==> src/rtl/avr_addr_loader_if.sv <==
// rtl/avr_addr_loader_if.sv - AVR serial address link and committed-address outputs
interface avr_addr_loader_if #(
    parameter int ADDR_W = 21
);
    logic              avr_si;
    logic              avr_sclk;
    logic              avr_sreg_en;
    logic              avr_counter;
    logic [ADDR_W-1:0] addr;
    logic              addr_valid;
    logic              busy;
    logic              frame_err;

    modport master (
        output avr_si, avr_sclk, avr_sreg_en, avr_counter,
        input  addr, addr_valid, busy, frame_err
    );

    modport slave (
        input  avr_si, avr_sclk, avr_sreg_en, avr_counter,
        output addr, addr_valid, busy, frame_err
    );
endinterface

==> src/rtl/avr_addr_loader.sv <==
// rtl/avr_addr_loader.sv - serial SRAM address loader with post-increment for the AVR bus FSM
module avr_addr_loader #(
    parameter int ADDR_W      = 21,
    parameter int SYNC_STAGES = 2
) (
    input logic             clk,
    input logic             reset,
    avr_addr_loader_if.slave bus
);
    localparam int CNT_W = $clog2(ADDR_W + 2);
    localparam logic [CNT_W-1:0] CNT_MAX  = CNT_W'(ADDR_W + 1);
    localparam logic [CNT_W-1:0] CNT_FULL = CNT_W'(ADDR_W);
    localparam logic [CNT_W-1:0] CNT_ONE  = CNT_W'(1);
    localparam logic [ADDR_W-1:0] ADDR_ONE = ADDR_W'(1);

    typedef enum logic [1:0] {
        IDLE   = 2'd0,
        SHIFT  = 2'd1,
        COMMIT = 2'd2
    } state_t;

    state_t state;

    logic [SYNC_STAGES-1:0] si_sync;
    logic [SYNC_STAGES-1:0] sclk_sync;
    logic [SYNC_STAGES-1:0] en_sync;
    logic [SYNC_STAGES-1:0] cnt_sync;
    logic                   sclk_hist;
    logic                   en_hist;
    logic                   cnt_hist;

    logic [ADDR_W-1:0] shift_buf;
    logic [CNT_W-1:0]  bit_cnt;
    logic [ADDR_W-1:0] addr_q;
    logic              addr_valid_q;
    logic              busy_q;
    logic              frame_err_q;

    logic si_s;
    logic sclk_s;
    logic en_s;
    logic cnt_s;
    logic sclk_rise;
    logic en_fall;
    logic en_rise;
    logic cnt_fall;

    assign si_s   = si_sync[SYNC_STAGES-1];
    assign sclk_s = sclk_sync[SYNC_STAGES-1];
    assign en_s   = en_sync[SYNC_STAGES-1];
    assign cnt_s  = cnt_sync[SYNC_STAGES-1];

    assign sclk_rise = sclk_s & ~sclk_hist;
    assign en_fall   = ~en_s & en_hist;
    assign en_rise   = en_s & ~en_hist;
    assign cnt_fall  = ~cnt_s & cnt_hist;

    // Synchronizers reset to the inactive level of each AVR line so reset never fakes an edge.
    always_ff @(posedge clk) begin
        if (reset) begin
            si_sync   <= '0;
            sclk_sync <= '0;
            en_sync   <= '1;
            cnt_sync  <= '1;
            sclk_hist <= 1'b0;
            en_hist   <= 1'b1;
            cnt_hist  <= 1'b1;
        end else begin
            si_sync   <= {si_sync[SYNC_STAGES-2:0], bus.avr_si};
            sclk_sync <= {sclk_sync[SYNC_STAGES-2:0], bus.avr_sclk};
            en_sync   <= {en_sync[SYNC_STAGES-2:0], bus.avr_sreg_en};
            cnt_sync  <= {cnt_sync[SYNC_STAGES-2:0], bus.avr_counter};
            sclk_hist <= sclk_s;
            cnt_hist  <= cnt_s;
            // Freezing the enable history through COMMIT keeps a new frame-open edge pending for IDLE.
            if (state != COMMIT) begin
                en_hist <= en_s;
            end
        end
    end

    always_ff @(posedge clk) begin
        if (reset) begin
            state        <= IDLE;
            shift_buf    <= '0;
            bit_cnt      <= '0;
            addr_q       <= '0;
            addr_valid_q <= 1'b0;
            busy_q       <= 1'b0;
            frame_err_q  <= 1'b0;
        end else begin
            case (state)
                IDLE: begin
                    if (en_fall) begin
                        state     <= SHIFT;
                        shift_buf <= '0;
                        bit_cnt   <= '0;
                        busy_q    <= 1'b1;
                    end else if (cnt_fall) begin
                        addr_q <= addr_q + ADDR_ONE;
                    end
                end
                SHIFT: begin
                    if (sclk_rise) begin
                        shift_buf <= {shift_buf[ADDR_W-2:0], si_s};
                        if (bit_cnt != CNT_MAX) begin
                            bit_cnt <= bit_cnt + CNT_ONE;
                        end
                    end
                    if (en_rise) begin
                        state <= COMMIT;
                    end
                end
                COMMIT: begin
                    if (bit_cnt == CNT_FULL) begin
                        addr_q       <= shift_buf;
                        addr_valid_q <= 1'b1;
                        frame_err_q  <= 1'b0;
                    end else begin
                        frame_err_q  <= 1'b1;
                    end
                    busy_q <= 1'b0;
                    state  <= IDLE;
                end
                default: begin
                    state  <= IDLE;
                    busy_q <= 1'b0;
                end
            endcase
        end
    end

    assign bus.addr       = addr_q;
    assign bus.addr_valid = addr_valid_q;
    assign bus.busy       = busy_q;
    assign bus.frame_err  = frame_err_q;
endmodule

==> src/flat_wrapper.sv <==
// flat-port wrapper written by rule: the top's interface ports become plain ports
module avr_addr_loader_flat 
#(
    parameter int ADDR_W      = 21,
    parameter int SYNC_STAGES = 2
)
  (clk, reset, bus_avr_si, bus_avr_sclk, bus_avr_sreg_en, bus_avr_counter, bus_addr, bus_addr_valid, bus_busy, bus_frame_err);
  avr_addr_loader_if #(.ADDR_W(ADDR_W)) bus_i ();
  input logic clk;
  input logic reset;
  input wire logic [$bits(bus_i.avr_si)-1:0] bus_avr_si;
  input wire logic [$bits(bus_i.avr_sclk)-1:0] bus_avr_sclk;
  input wire logic [$bits(bus_i.avr_sreg_en)-1:0] bus_avr_sreg_en;
  input wire logic [$bits(bus_i.avr_counter)-1:0] bus_avr_counter;
  output wire logic [$bits(bus_i.addr)-1:0] bus_addr;
  output wire logic [$bits(bus_i.addr_valid)-1:0] bus_addr_valid;
  output wire logic [$bits(bus_i.busy)-1:0] bus_busy;
  output wire logic [$bits(bus_i.frame_err)-1:0] bus_frame_err;
  assign bus_i.avr_si = bus_avr_si;
  assign bus_i.avr_sclk = bus_avr_sclk;
  assign bus_i.avr_sreg_en = bus_avr_sreg_en;
  assign bus_i.avr_counter = bus_avr_counter;
  assign bus_addr = bus_i.addr;
  assign bus_addr_valid = bus_i.addr_valid;
  assign bus_busy = bus_i.busy;
  assign bus_frame_err = bus_i.frame_err;
  avr_addr_loader #(.ADDR_W(ADDR_W), .SYNC_STAGES(SYNC_STAGES)) u_core (.clk(clk), .reset(reset), .bus(bus_i));
endmodule
==> config.mk <==
export PLATFORM = asap7
export DESIGN_NAME = avr_addr_loader_flat
export DESIGN_NICKNAME = d
export VERILOG_FILES = /design/src/rtl/avr_addr_loader_if.sv /design/src/rtl/avr_addr_loader.sv /design/src/flat_wrapper.sv
export SDC_FILE = /design/constraint.sdc
export NUM_CORES = 1
export LEC_CHECK = 0
export BUFFER_PORTS_ARGS = -buffer_cell BUFx2_ASAP7_75t_R
export CAP_MARGIN = 10
export CORE_ASPECT_RATIO = 0.5
export CORE_MARGIN = 1.5
export CORE_UTILIZATION = 25
export CORNER = BC
export CTS_CLUSTER_DIAMETER = 40
export DETAILED_ROUTE_END_ITERATION = 6
export SLEW_MARGIN = 15
export SYNTH_ARGS = -nofsm -noshare
export SYNTH_HDL_FRONTEND = slang
export SYNTH_SLANG_ARGS = --single-unit
==> constraint.sdc <==
# times in ps, capacitances in fF
create_clock -name clk -period 243 [get_ports clk]
set_clock_uncertainty 10 [all_clocks]
set_input_delay 48.6 -clock clk [delete_from_list [all_inputs] [get_ports clk]]
set_output_delay 48.6 -clock clk [all_outputs]
set_load 10 [all_outputs]
Yosys cells after proc, flatten, opt, wreduce, memory -nomap -nowiden

Index checks and enable logic that the tools add are counted.

Add/sub/neg operators: 2
Eq/ne operators: 12
Mux-type cells: 17
Bitwise logic cells: 9
Reductions and logical operators: 9

Operators by type and width:

| kind                                                 | number |
|---|---|
| two-way mux 21 bit                                   | 5 |
| one-hot mux 21 bit (2 select lines)                  | 2 |
| adder 21 x 1 -> 21 bit (second input constant)       | 1 |
| two-way mux 5 bit                                    | 3 |
| != test 2 x 1 -> 1 bit (second input constant)       | 6 |
| one-hot mux 5 bit (2 select lines)                   | 1 |
| AND reduction 4 bit                                  | 2 |
| AND reduction 2 bit                                  | 3 |
| adder 5 x 1 -> 5 bit (second input constant)         | 1 |
| equality test 5 bit (second input constant)          | 1 |
| != test 5 bit (second input constant)                | 1 |
| inverter 1 bit                                       | 5 |
| AND 1 bit                                            | 4 |
| two-way mux 2 bit                                    | 2 |
| != test 2 bit (second input constant)                | 2 |
| one-hot mux 2 bit (2 select lines)                   | 1 |
| nonzero test 2 bit                                   | 2 |
| AND reduction 3 bit                                  | 1 |
| equality test 2 x 1 -> 1 bit (second input constant) | 1 |
| equality test 2 bit (second input constant)          | 1 |
| zero test 2 bit                                      | 1 |
| two-way mux 1 bit                                    | 2 |
| one-hot mux 1 bit (2 select lines)                   | 1 |

Register bits: 63
Input port bits: 6
Output and inout port bits: 24
Logic and storage cells: 63

Longest topological paths before layout

Gate-level depths: netlist of run 1.

Depth after elaboration: 5
Depth in mapped cells: 7
Gate-level depth less buffers: 5

Worst setup path before layout of run 1

No wires, ideal clock.

Kind: register -> register
From: reg u_core.addr_q[5], in the netlist u_core.bus.addr[5]
To: reg u_core.addr_q[18], in the netlist u_core.bus.addr[18]
Setup time: 9.6 ps
Arrival: 207.8 ps
Data required time: 223.4 ps
Slack: 15.6 ps
Cell stages (with the launch flop): 8
Buffers on the path: 2
Period minus slack after synthesis: 227.4 ps
Cell sequence: DFFHQNx1 > OR5x1 > BUFx6f > OR3x1 > BUFx6f > OR4x1 > AO221x1 > AO32x1

Word-level cells in the longest chain between the ends: 4

Ends and longest elaborated chain:

| element                             | RTL line               | RTL |
|---|---|---|
| start: declaration                  | avr_addr_loader.sv:34  | `logic [ADDR_W-1:0] addr_q;` |
| start signal: assignment            | avr_addr_loader.sv:100 | `addr_q <= addr_q + ADDR_ONE;` |
| start signal: assignment            | avr_addr_loader.sv:116 | `addr_q <= shift_buf;` |
| adder 21 x 1 -> 21 bit              | avr_addr_loader.sv:100 |  |
| two-way mux 21 bit                  | avr_addr_loader.sv:99  | `end else if (cnt_fall) begin` |
| two-way mux 21 bit                  | avr_addr_loader.sv:94  | `if (en_fall) begin` |
| one-hot mux 21 bit (2 select lines) | avr_addr_loader.sv:92  | `case (state)` |

Every way passes these cells. The select of a mux whose other input is x is not followed.
A chain may end at the register's enable or synchronous reset.

Worst setup path after layout of run 1

From: reg u_core.state[0]
To: reg u_core.bit_cnt[3]

Word-level cells in the longest chain between the ends: 3
Elaborated cells on any way between the ends: 8
Those cells by class: 4 x eq/ne; 1 x mux; 3 x reduce/logical

Ends and longest elaborated chain:

| element                                                                | RTL line               | RTL |
|---|---|---|
| start: declaration                                                     | avr_addr_loader.sv:22  | `state_t state;` |
| start signal: assignment                                               | avr_addr_loader.sv:84  | `state <= IDLE;` |
| start signal: assignment                                               | avr_addr_loader.sv:95  | `state <= SHIFT;` |
| start signal: assignment                                               | avr_addr_loader.sv:111 | `state <= COMMIT;` |
| equality test 2 x 1 -> 1 bit or zero test 2 bit (tied branches)        | avr_addr_loader.sv:92  |  |
| != test 2 x 1 -> 1 bit (no line) or nonzero test 2 bit (tied branches) | -                      |  |
| AND reduction 4 bit (no line)                                          | -                      |  |
| end signal: assignment                                                 | avr_addr_loader.sv:107 | `bit_cnt <= bit_cnt + CNT_ONE;` |
| end: declaration                                                       | avr_addr_loader.sv:33  | `logic [CNT_W-1:0] bit_cnt;` |

Several ways; a longest one is shown, not always the timed one.

==> results.md, run 1 <==
- Run status: finished clean
- Register area share after synthesis: a little under two fifths
- Number of remaining DRC errors: 0
- Fraction of synthesized cell area taken by the top area cell type: between 30% and 40%
- I/O Buffers: 29
- Number of standard cells after synthesis: between 300 and 400
- Most frequently used flop master after synthesis: DFFHQNx1_ASAP7_75t_R
- Standard cell with the maximum stage delay on the critical path: DFFHQNx1_ASAP7_75t_R
- Worst stage delay on the critical path: 66 ps
- Most repeated cell in the gate-level netlist after synthesis: DFFHQNx1_ASAP7_75t_R
- Nets: roughly 420
- Placement Rows: 36
- Global routing usage summed across all routing layers: approximately 4.5%
- Worst min-delay path class: input pin to flop
- Number of storage elements in the synthesis netlist: 63
- Clock-pin slew on the worst setup and hold paths: between 15 and 20 ps
- H-tree depth: 3
- Peak supply drop: 3.62 mV
- Part of the total power dissipated in sequential elements: about half
- Critical Setup Path Class: flop to flop
- Number of clock buffers inserted by TritonCTS: 9
- I/O pin cnt: 30
- Hpwl dp: roughly 800 µm
- Kind of launch point of the worst setup path: flop
- Mapped cell area: between 40 and 50 µm²
- Die extent in x: 23.0 µm
- Setup Buffers After CTS: 0
- Post-route clock period utilization: 93.2%
- Final setup TNS: 0 ps
- CTS sink count: between 60 and 70
- Least-Margin Pin Slew: approximately 84 ps
- Resized Gates After CTS: 0
- Slew margin rel.: roughly 74%
- Routed WL per cell: about 2.2 µm
- RSZ-0062 raised after global routing: false
- Cell-internal power: roughly 0.64 mW
- Power density over cell area: between 10000 and 15000 nW/µm²
- Final-report setup violation count: 0
- Portion of total power attributed to combinational logic: 7.1%
- Maximum fanout count along the critical path: 12
- Leak Pwr: about 36 nW
- Core ar.: a little under 200 µm²
- Drt first-iter violations: approximately 130
- Area enclosed by the die boundary: 299 µm²
- Most frequent cells after synthesis: DFFHQNx1_ASAP7_75t_R, INVx1_ASAP7_75t_R, BUFx2_ASAP7_75t_R, OR3x1_ASAP7_75t_R, OA21x2_ASAP7_75t_R
- Unique cell type count in the Yosys netlist: 35
- Syn. warnings: 1
- Net switching power of the design: 0.185 mW
- Crit path arrival time: 250 ps
- Fraction of registers with async set/reset: 0%
- Final weighted congestion of routability-driven global placement: between 0.5 and 0.6
- Number of optimization iterations in the first detailed-route pass: 3
- Area overhead of the layout relative to synthesis: 12.6%
- Clock insertion delay at the later pin of the skew report: about 46 ps
- Share of final-layout standard cells stronger than drive strength 1: between 30% and 40%
- First-pass GRT wire length: roughly 1700 µm
- ANT nets after route: 0
- Number of buffers inserted for hold repair after clock tree synthesis: 0
- Syn nets: between 300 and 400
- Relative contribution of the clock network to total power: approximately 45%
- CTS tree: built
- Final Hold Viols: 0
- Largest net degree at the start of global routing: 28
- Final max-slew violation count: 0
- Kind of capture point of the worst setup path: flop
- Via density per instance: ~7.4
- Die boundary height: roughly 13 µm
- List of cells traversed by the critical path: INVx1, OR3x1, AO221x1, OR5x1, AOI21x1
- Reported max-cap violation count: 0
- Effective utilization at floorplan: between 20 and 30%
- Peak Freq: roughly 4400 MHz
- Total via count in the routed design: 3652
- GRT overflow: 0
- Smallest hold slack: around 3.2 ps
- Antenna diode count: 0
- Number of global-route vias before repair: between 3k and 4k
- Crit path time final: between 200 and 250 ps
- Mean instance size in the synthesized netlist: approximately 0.13 µm²
- Buffer levels on the longest clock path: 2
- Clock tree root buffer cell: BUFx4_ASAP7_75t_R
- Final Routed Wirelength: ~1100 µm
- Leading area contributor after synthesis: DFFHQNx1_ASAP7_75t_R
- Fraction of power spent switching nets: roughly 22%
- Synth area leaders: DFFHQNx1_ASAP7_75t_R, OA21x2_ASAP7_75t_R, OR3x1_ASAP7_75t_R
- Required arrival time at the worst endpoint: between 200 and 300 ps
layer usage:
layer  wire length, µm  global-route usage [%]
M2                 489                    10.5
M3                 512                    8.59
M4                  72                    1.45
M5                  31                    1.38
M6                   0                       0
M7                   0                       0
sequential cells by signal, summed over array words and instances, names as in the netlist:
register,count
u_core.bit_cnt,5
u_core.bus.addr,21
u_core.bus.addr_valid,1
u_core.bus.busy,1
u_core.bus.frame_err,1
u_core.cnt_hist,1
u_core.cnt_sync,2
u_core.en_hist,1
u_core.en_sync,2
u_core.sclk_hist,1
u_core.sclk_sync,2
u_core.shift_buf,21
u_core.si_sync,2
u_core.state,2
cells in the final DEF (no fill, tap or decap), drive strengths merged, types with 4 or more instances in the layout:
cell,instances
OAI22,8
NOR2,26
AO21,14
AOI221,5
BUF,72
OR5,7
AO31,7
OR3,31
AND4,7
AO32,4
INV,36
OA21,29
AND3,7
DFFHQN,63
OR4,25
AOI21,10
OAI21,6
OR2,7
AND2,16
NAND2,14
OA211,6
metrics by stage:
stage                     power, mW  std cells  instance area, µm²  util (%)  setup slack (ps)
after detailed placement      0.472        479                54.1      27.9              18.3
after global routing          0.848        494                56.3      29.0              9.04
after CTS                     0.833        494                56.3      29.0              16.7
after floorplan               0.461        384                50.0         -              15.6
final                         0.827        494                56.3      29.0              16.5
after global placement        0.472        479                54.1      27.9              20.8
worst max-delay path: cells and delay by family, from the launching register on:
family | cells | cell delay [ps]
simple gates | 2 | 62
buf+inv | 1 | 35
flops | 1 | 66
compound gates | 2 | 40
logic make-up (layout without fill, tap and decap cells):
logic type | count (synthesis) | in the layout | synth area share (%)
AOI/OAI and AO/OA | 105 | 105 | 27.2
adders and majority gates | 1 | 1 | 0.263
buffers and inverters | 70 | 108 | 8.43
DFF | 63 | 63 | 36.8
and+or+nand+nor | 145 | 145 | 27.3
area by class of cell:
| class | instances | area, µm² |
|---|---|---|
| fill | 880 | 138 |
| timing repair buffer | 57 | 4.68 |
| inverter | 36 | 1.57 |
| tap | 72 | 2.10 |
| clock buffer | 15 | 2.17 |
| sequential | 63 | 18.4 |
| multi-input combinational | 251 | 27.4 |
power groups by stage:
| stage | sequential (mW) | clock, mW | combinational (mW) |
|---|---|---|---|
| floorplan | 0.412 | 0 | 0.0487 |
| global placement | 0.413 | 0 | 0.0593 |
| detailed placement | 0.413 | 0 | 0.0590 |
| CTS | 0.399 | 0.375 | 0.0592 |
| global route | 0.399 | 0.387 | 0.0618 |
| finish | 0.399 | 0.369 | 0.0589 |
worst paths after layout:
path                                 from                        endpoint  slack (ps)  cells after the start
max          u_core.state[0]$_SDFFE_PP0P_  u_core.bit_cnt[3]$_SDFFE_PP0P_          16                      5
min                            bus_avr_si    u_core.si_sync[0]$_SDFF_PP0_           3                      2
max reg2reg  u_core.state[0]$_SDFFE_PP0P_  u_core.bit_cnt[3]$_SDFFE_PP0P_          16                      5
min reg2reg  u_core.en_sync[0]$_SDFF_PP1_    u_core.en_sync[1]$_SDFF_PP1_          20                      1
(Power assumes the default switching activity.)
==> run 2: changes to the inputs <==
--- a/config.mk
+++ b/config.mk
@@ -9,10 +9,11 @@
 export CAP_MARGIN = 10
 export CORE_ASPECT_RATIO = 0.5
 export CORE_MARGIN = 1.5
-export CORE_UTILIZATION = 25
+export CORE_UTILIZATION = 45
 export CORNER = BC
 export CTS_CLUSTER_DIAMETER = 40
 export DETAILED_ROUTE_END_ITERATION = 6
+export HOLD_SLACK_MARGIN = 6.0
 export SLEW_MARGIN = 15
 export SYNTH_ARGS = -nofsm -noshare
 export SYNTH_HDL_FRONTEND = slang
==> run 2 against run 1 <==
Against the previous run:
- register-to-register slack worse by 6 ps
- sequential cell count unchanged
- critical path type unchanged
- sequential share of layout area up 0.20 points
- combinational power up 1%
- hold slack better by 7.8 ps
- fmax down 2.6%
- critical path depth unchanged
- critical endpoint is now u_core.bus.addr[18]$_SDFFE_PP0P_
- clock power up 4%
- clock-buffer cell count up 1
==> results.md, run 2 (synthesized netlist as in run 1, its figures left out) <==
- Number of global-route vias before repair: ~3.4k
- Share of final-layout standard cells stronger than drive strength 1: a little over a third
- GRT overflow: 0
- Power density over cell area: between 15000 and 20000 nW/µm²
- Nets: 425
- Number of buffers inserted for hold repair after clock tree synthesis: 4
- Setup Buffers After CTS: 0
- Number of fill cells: roughly 560
- Kind of capture point of the worst setup path: flop
- Crit path arrival time: between 200 and 300 ps
- Final instance count without filler cells: between 400 and 500
- Global routing usage summed across all routing layers: roughly 7.2%
- Total M4 wirelength after detailed routing: approximately 93 µm
- Number of optimization iterations in the first detailed-route pass: 4
- Kind of launch point of the worst setup path: flop
- Placed cell count: 458
- Reported max-cap violation count: 0
- Length of routed wiring on M2: ~510 µm
- CTS tree: built
- Length in cells of the worst reg-to-reg path: 5
- Peak Freq: between 4000 and 5000 MHz
- Hold Path Sink: u_core.bus.addr[12]$_SDFFE_PP0P_
- First-pass GRT wire length: between 1500 and 2000 µm
- Least-Margin Pin Slew: 85.3 ps
- Final weighted congestion of routability-driven global placement: about 0.56
- Resized Gates After CTS: 0
- Post-route total power: 0.843 mW
- Area enclosed by the die boundary: ~190 µm²
- Number of clock buffers inserted by TritonCTS: 9
- Largest net degree at the start of global routing: 35
- Count of cells along the worst hold path: 2
- Die extent in x: approximately 18 µm
- Leak Pwr: 36.7 nW
- Final Worst Setup Slack: 10.4 ps
- Drt first-iter violations: 70
- Final Routed Wirelength: 1100 µm
- Final-report setup violation count: 0
- Maximum fanout count along the critical path: 8
- Total via count in the routed design: ~3.8k
- Clock insertion delay at the later pin of the skew report: between 40 and 50 ps
- Final Hold Viols: 0
- Commonest cells after routing, fill and taps aside: DFFHQNx1_ASAP7_75t_R, INVx1_ASAP7_75t_R, BUFx2_ASAP7_75t_R, OR3x1_ASAP7_75t_R, OA21x2_ASAP7_75t_R
- Slew margin rel.: about three quarters
- Via density per instance: about 8.0
- Critical Setup Path Class: flop to flop
- Crit path time final: approximately 230 ps
- Number of remaining DRC errors: 0
- I/O Buffers: 29
- Worst slack, placed: a little over 8 ps
- Required arrival time at the worst endpoint: between 200 and 300 ps
- Commonest non-fill, non-tap cell in the layout: DFFHQNx1_ASAP7_75t_R
- R2R setup slack: approximately 10 ps
- Peak supply drop: roughly 3.8 mV
- Post-route clock period utilization: ~96%
- Worst R2R End: u_core.bus.addr[18]$_SDFFE_PP0P_
- I/O pin cnt: 30
- Routed WL per cell: 2.30 µm
- Final max-slew violation count: 0
- Buffer levels on the longest clock path: 2
- Placement Rows: 27
- Clock tree root buffer cell: BUFx4_ASAP7_75t_R
- Worst min-delay path class: input pin to flop
- Core ar.: between 100 and 150 µm²
- CTS sink count: 63
- ANT nets after route: 0
- Smallest hold slack: approximately 11 ps
- Startpoint of the most critical register-to-register path: u_core.bus.addr[7]$_SDFFE_PP0P_
- H-tree depth: 3
- RSZ-0062 raised after global routing: false
- Die boundary height: 10.5 µm
- Effective utilization at floorplan: roughly 46%
- Run status: finished clean
- Hpwl dp: between 700 and 800 µm
- Wire length on M3: between 400 and 500 µm
- Final setup TNS: 0 ps
- Area overhead of the layout relative to synthesis: 12.0%
- Worst hold start: reset
- Antenna diode count: 0
- Clock-pin slew on the worst setup and hold paths: approximately 16 ps
## run 2: changes by cell type in the layout (fill, tap and decap cells not counted), sizes merged
cell  before  now
BUF       72   74
## run 2: report_power, final
part / internal (mW) / switching, mW / total, mW / leakage (nW)
clock: 0.241 / 0.143 / 0.384 / 1.96
sequential: 0.395 / 0.00436 / 0.399 / 10.2
combinational: 0.0198 / 0.0398 / 0.0596 / 24.5
total: 0.656 / 0.187 / 0.843 / 36.7
## run 2: area by class of cell
cell class	count	area [µm²]	share of cell area, %
inverter	36	1.57	2.81
sequential	63	18.4	32.8
clock buffer	16	2.27	4.07
tap	54	1.57	2.81
multi-input combinational	251	27.4	48.9
timing repair buffer	58	4.77	8.52
## run 2: metal layers
| layer | share of wire, % | vias to the layer above | GRT usage, % |
|---|---|---|---|
| M2 | 46 | 2115 | 18.5 |
| M1 | - | 1459 | - |
| M5 | 1.5 | 0 | 1.30 |
| M3 | 43 | 220 | 12.7 |
| M7 | 0 | - | 0 |
| M4 | 8.5 | 30 | 2.58 |
| M6 | 0 | 0 | 0 |
## run 2: worst max-delay path by stage
stage                                         start                          endpoint  slack (ps)  depth (start not counted)
finish              u_core.bus.addr[7]$_SDFFE_PP0P_  u_core.bus.addr[18]$_SDFFE_PP0P_          10                          5
global route        u_core.bus.addr[7]$_SDFFE_PP0P_  u_core.bus.addr[18]$_SDFFE_PP0P_           7                          5
CTS                 u_core.bus.addr[7]$_SDFFE_PP0P_  u_core.bus.addr[18]$_SDFFE_PP0P_          13                          5
detailed placement  u_core.bus.addr[7]$_SDFFE_PP0P_  u_core.bus.addr[18]$_SDFFE_PP0P_           8                          5
global placement    u_core.bus.addr[7]$_SDFFE_PP0P_  u_core.bus.addr[18]$_SDFFE_PP0P_          12                          5
floorplan           u_core.bus.addr[5]$_SDFFE_PP0P_  u_core.bus.addr[18]$_SDFFE_PP0P_          16                          7
## run 2: critical path, cell delays in order (launching register included)
cell and delay, ps:
DFFHQNx1_ASAP7_75t_R 43, OR5x1_ASAP7_75t_R 52, OR3x1_ASAP7_75t_R 43, OR4x1_ASAP7_75t_R 36, AO221x1_ASAP7_75t_R 22, AO32x1_ASAP7_75t_R 23
## run 2: per-stage QoR
stage	cell area [µm²]	util, %
floorplan	50.0	-
global placement	53.4	49.3
detailed placement	53.4	49.3
CTS	55.9	51.7
global route	55.9	51.7
finish	55.9	51.7
==> run 3: changes to the inputs <==
--- a/config.mk
+++ b/config.mk
@@ -11,10 +11,11 @@
 export CORE_MARGIN = 1.5
 export CORE_UTILIZATION = 45
 export CORNER = BC
+export CTS_BUF_LIST = BUFx8_ASAP7_75t_R BUFx16f_ASAP7_75t_R
 export CTS_CLUSTER_DIAMETER = 40
 export DETAILED_ROUTE_END_ITERATION = 6
 export HOLD_SLACK_MARGIN = 6.0
-export SLEW_MARGIN = 15
+export SLEW_MARGIN = 20
 export SYNTH_ARGS = -nofsm -noshare
 export SYNTH_HDL_FRONTEND = slang
 export SYNTH_SLANG_ARGS = --single-unit
==> constraint.sdc (replaced) <==
# times in ps, capacitances in fF
create_clock -name clk -period 243 [get_ports clk]
set_clock_uncertainty 10 [all_clocks]
set_input_delay 48.6 -clock clk [delete_from_list [all_inputs] [get_ports clk]]
set_output_delay 48.6 -clock clk [all_outputs]
set_load 2 [all_outputs]
==> run 3 against run 2 <==
Against the previous run:
- global-route usage about the same
- largest cell class unchanged
- sequential cell count unchanged
- sequential power about the same
- fmax about the same
- non-clock buffer count decreased by 4
- critical path type unchanged
- hold slack got worse by 2.0 ps
- sequential share of layout area increased by 0.22 points
==> results.md, run 3 (synthesized netlist as in run 1, its figures left out) <==
- Run status: finished clean
- Final setup TNS: 0 ps
- Final-report setup violation count: 0
- Final Routed Wirelength: between 1000 and 1500 µm
- Worst hold start: bus_avr_sclk
- Final core utilization: 51.3%
- First-pass GRT wire length: around 1700 µm
- ANT nets after route: 0
- Kind of capture point of the worst setup path: flop
- Hold Path Sink: u_core.sclk_sync[0]$_SDFF_PP0_
- H-tree depth: 3
- Global routing usage summed across all routing layers: between 7 and 8%
- Area enclosed by the die boundary: approximately 190 µm²
- Worst R2R End: u_core.bus.addr[18]$_SDFFE_PP0P_
- GRT overflow: 0
- Kind of launch point of the worst setup path: flop
- Hpwl dp: a little under 800 µm
- Via density per instance: about 8.0
- Power density over cell area: approximately 15000 nW/µm²
- Wire length on M3: between 400 and 500 µm
- Length in cells of the worst reg-to-reg path: 5
- Largest net degree at the start of global routing: 35
- Peak Freq: 4300 MHz
- Antenna diode count: 0
- Clock tree root buffer cell: BUFx8_ASAP7_75t_R
- Worst min-delay path class: input pin to flop
- Die extent in x: ~18 µm
- Clock insertion delay at the later pin of the skew report: between 40 and 50 ps
- Top routing layer in use: M5
- Final weighted congestion of routability-driven global placement: 0.562
- Effective utilization at floorplan: between 40% and 50%
- Number of global-route vias before repair: 3385
- Reported max-cap violation count: 0
- CTS sink count: 63
- Slew margin rel.: about three quarters
- Setup Buffers After CTS: 0
- I/O pin cnt: 30
- Number of buffers inserted for hold repair after clock tree synthesis: 0
- Final Hold Viols: 0
- Least-Margin Pin Slew: 85.3 ps
- Peak supply drop: between 3 and 4 mV
- Area overhead of the layout relative to synthesis: 11.2%
- Number of fill cells: ~570
- Total M4 wirelength after detailed routing: 86 µm
- Crit path arrival time: 260 ps
- Nets: 421
- Number of optimization iterations in the first detailed-route pass: 3
- Commonest cells after routing, fill and taps aside: DFFHQNx1_ASAP7_75t_R, INVx1_ASAP7_75t_R, OR3x1_ASAP7_75t_R, OA21x2_ASAP7_75t_R, BUFx2_ASAP7_75t_R
- Length of routed wiring on M2: around 510 µm
- Placement Rows: 27
- R2R setup slack: 11 ps
- Crit path launch: u_core.bus.addr[7]$_SDFFE_PP0P_
- Final max-slew violation count: 0
- Drt first-iter violations: 95
- CTS tree: built
- Count of cells along the worst hold path: 2
- Critical Setup Path Class: flop to flop
- Required arrival time at the worst endpoint: between 200 and 300 ps
- Leak Pwr: roughly 36 nW
- Total via count in the routed design: ~3.8k
- Resized Gates After CTS: 0
- Share of final-layout standard cells stronger than drive strength 1: between 30% and 40%
- Clock-pin slew on the worst setup and hold paths: ~12 ps
- Crit path time final: 232 ps
- Startpoint of the most critical register-to-register path: u_core.bus.addr[7]$_SDFFE_PP0P_
- I/O Buffers: 29
- Post-route clock period utilization: 95.6%
- RSZ-0062 raised after global routing: false
- Die boundary height: 10.5 µm
- Number of clock buffers inserted by TritonCTS: 9
- Commonest non-fill, non-tap cell in the layout: DFFHQNx1_ASAP7_75t_R
- Routed WL per cell: ~2.3 µm
- Number of remaining DRC errors: 0
- Maximum fanout count along the critical path: 8
- Buffer levels on the longest clock path: 2
- Core ar.: approximately 110 µm²
[run 3: cell types whose count changed in the layout (fill, tap and decap cells not counted), moves of 3 or more]
cell | previous run | this run
BUFx2_ASAP7_75t_R | 36 | 29
BUFx4_ASAP7_75t_R | 9 | 0
INVx1_ASAP7_75t_R | 36 | 39
BUFx12_ASAP7_75t_R | 3 | 0
BUFx8_ASAP7_75t_R | 0 | 9
INVx2_ASAP7_75t_R | 0 | 3
[run 3: per-layer routing]
metal  up-vias  global-route usage [%]
M1        1451                       -
M2        2148                    18.4
M3         180                    12.8
M4          33                    2.60
M5           0                    1.30
M6           0                       0
M7           -                       0
[run 3: critical path, stage by stage, from the launching register on]
cell                  delay, ps
DFFHQNx1_ASAP7_75t_R         42
OR5x1_ASAP7_75t_R            52
OR3x1_ASAP7_75t_R            43
OR4x1_ASAP7_75t_R            36
AO221x1_ASAP7_75t_R          22
AO32x1_ASAP7_75t_R           23
[run 3: area by class of cell]
class | count | area, µm² | share of cell area, %
Clock buffer | 10 | 1.90 | 3.41
Clock inverter | 6 | 0.306 | 0.551
Inverter | 36 | 1.57 | 2.83
Multi-Input combinational cell | 251 | 27.4 | 49.3
Sequential cell | 63 | 18.4 | 33.1
Tap cell | 54 | 1.57 | 2.83
Timing Repair Buffer | 54 | 4.48 | 8.05
[run 3: power breakdown]
part	switching, mW	internal, mW
Combinational	0.0354	0.0186
Sequential	0.00436	0.397
Clock	0.151	0.210
Total	0.191	0.626
[run 3: worst max-delay path by stage]
stage,cells past startpoint,slack (ps),to
after floorplan,7,16,u_core.bus.addr[18]$_SDFFE_PP0P_
after global placement,5,12,u_core.bus.addr[18]$_SDFFE_PP0P_
after detailed placement,5,8,u_core.bus.addr[18]$_SDFFE_PP0P_
after CTS,5,13,u_core.bus.addr[18]$_SDFFE_PP0P_
after global routing,5,7,u_core.bus.addr[18]$_SDFFE_PP0P_
final,5,11,u_core.bus.addr[18]$_SDFFE_PP0P_
[run 3: metrics by stage]
| stage | cell area [µm²] | setup WS, ps | instances | power (mW) | hold WS (ps) |
|---|---|---|---|---|---|
| after CTS | 55.6 | 13.1 | 474 | 0.820 | 8.97 |
| after detailed placement | 53.4 | 8.20 | 458 | 0.467 | 21.1 |
| after global routing | 55.6 | 7.45 | 474 | 0.834 | 8.05 |
| after floorplan | 50.0 | 16.0 | 384 | 0.457 | 20.4 |
| final | 55.6 | 10.7 | 474 | 0.817 | 8.95 |
| after global placement | 53.4 | 12.3 | 458 | 0.467 | 20.6 |
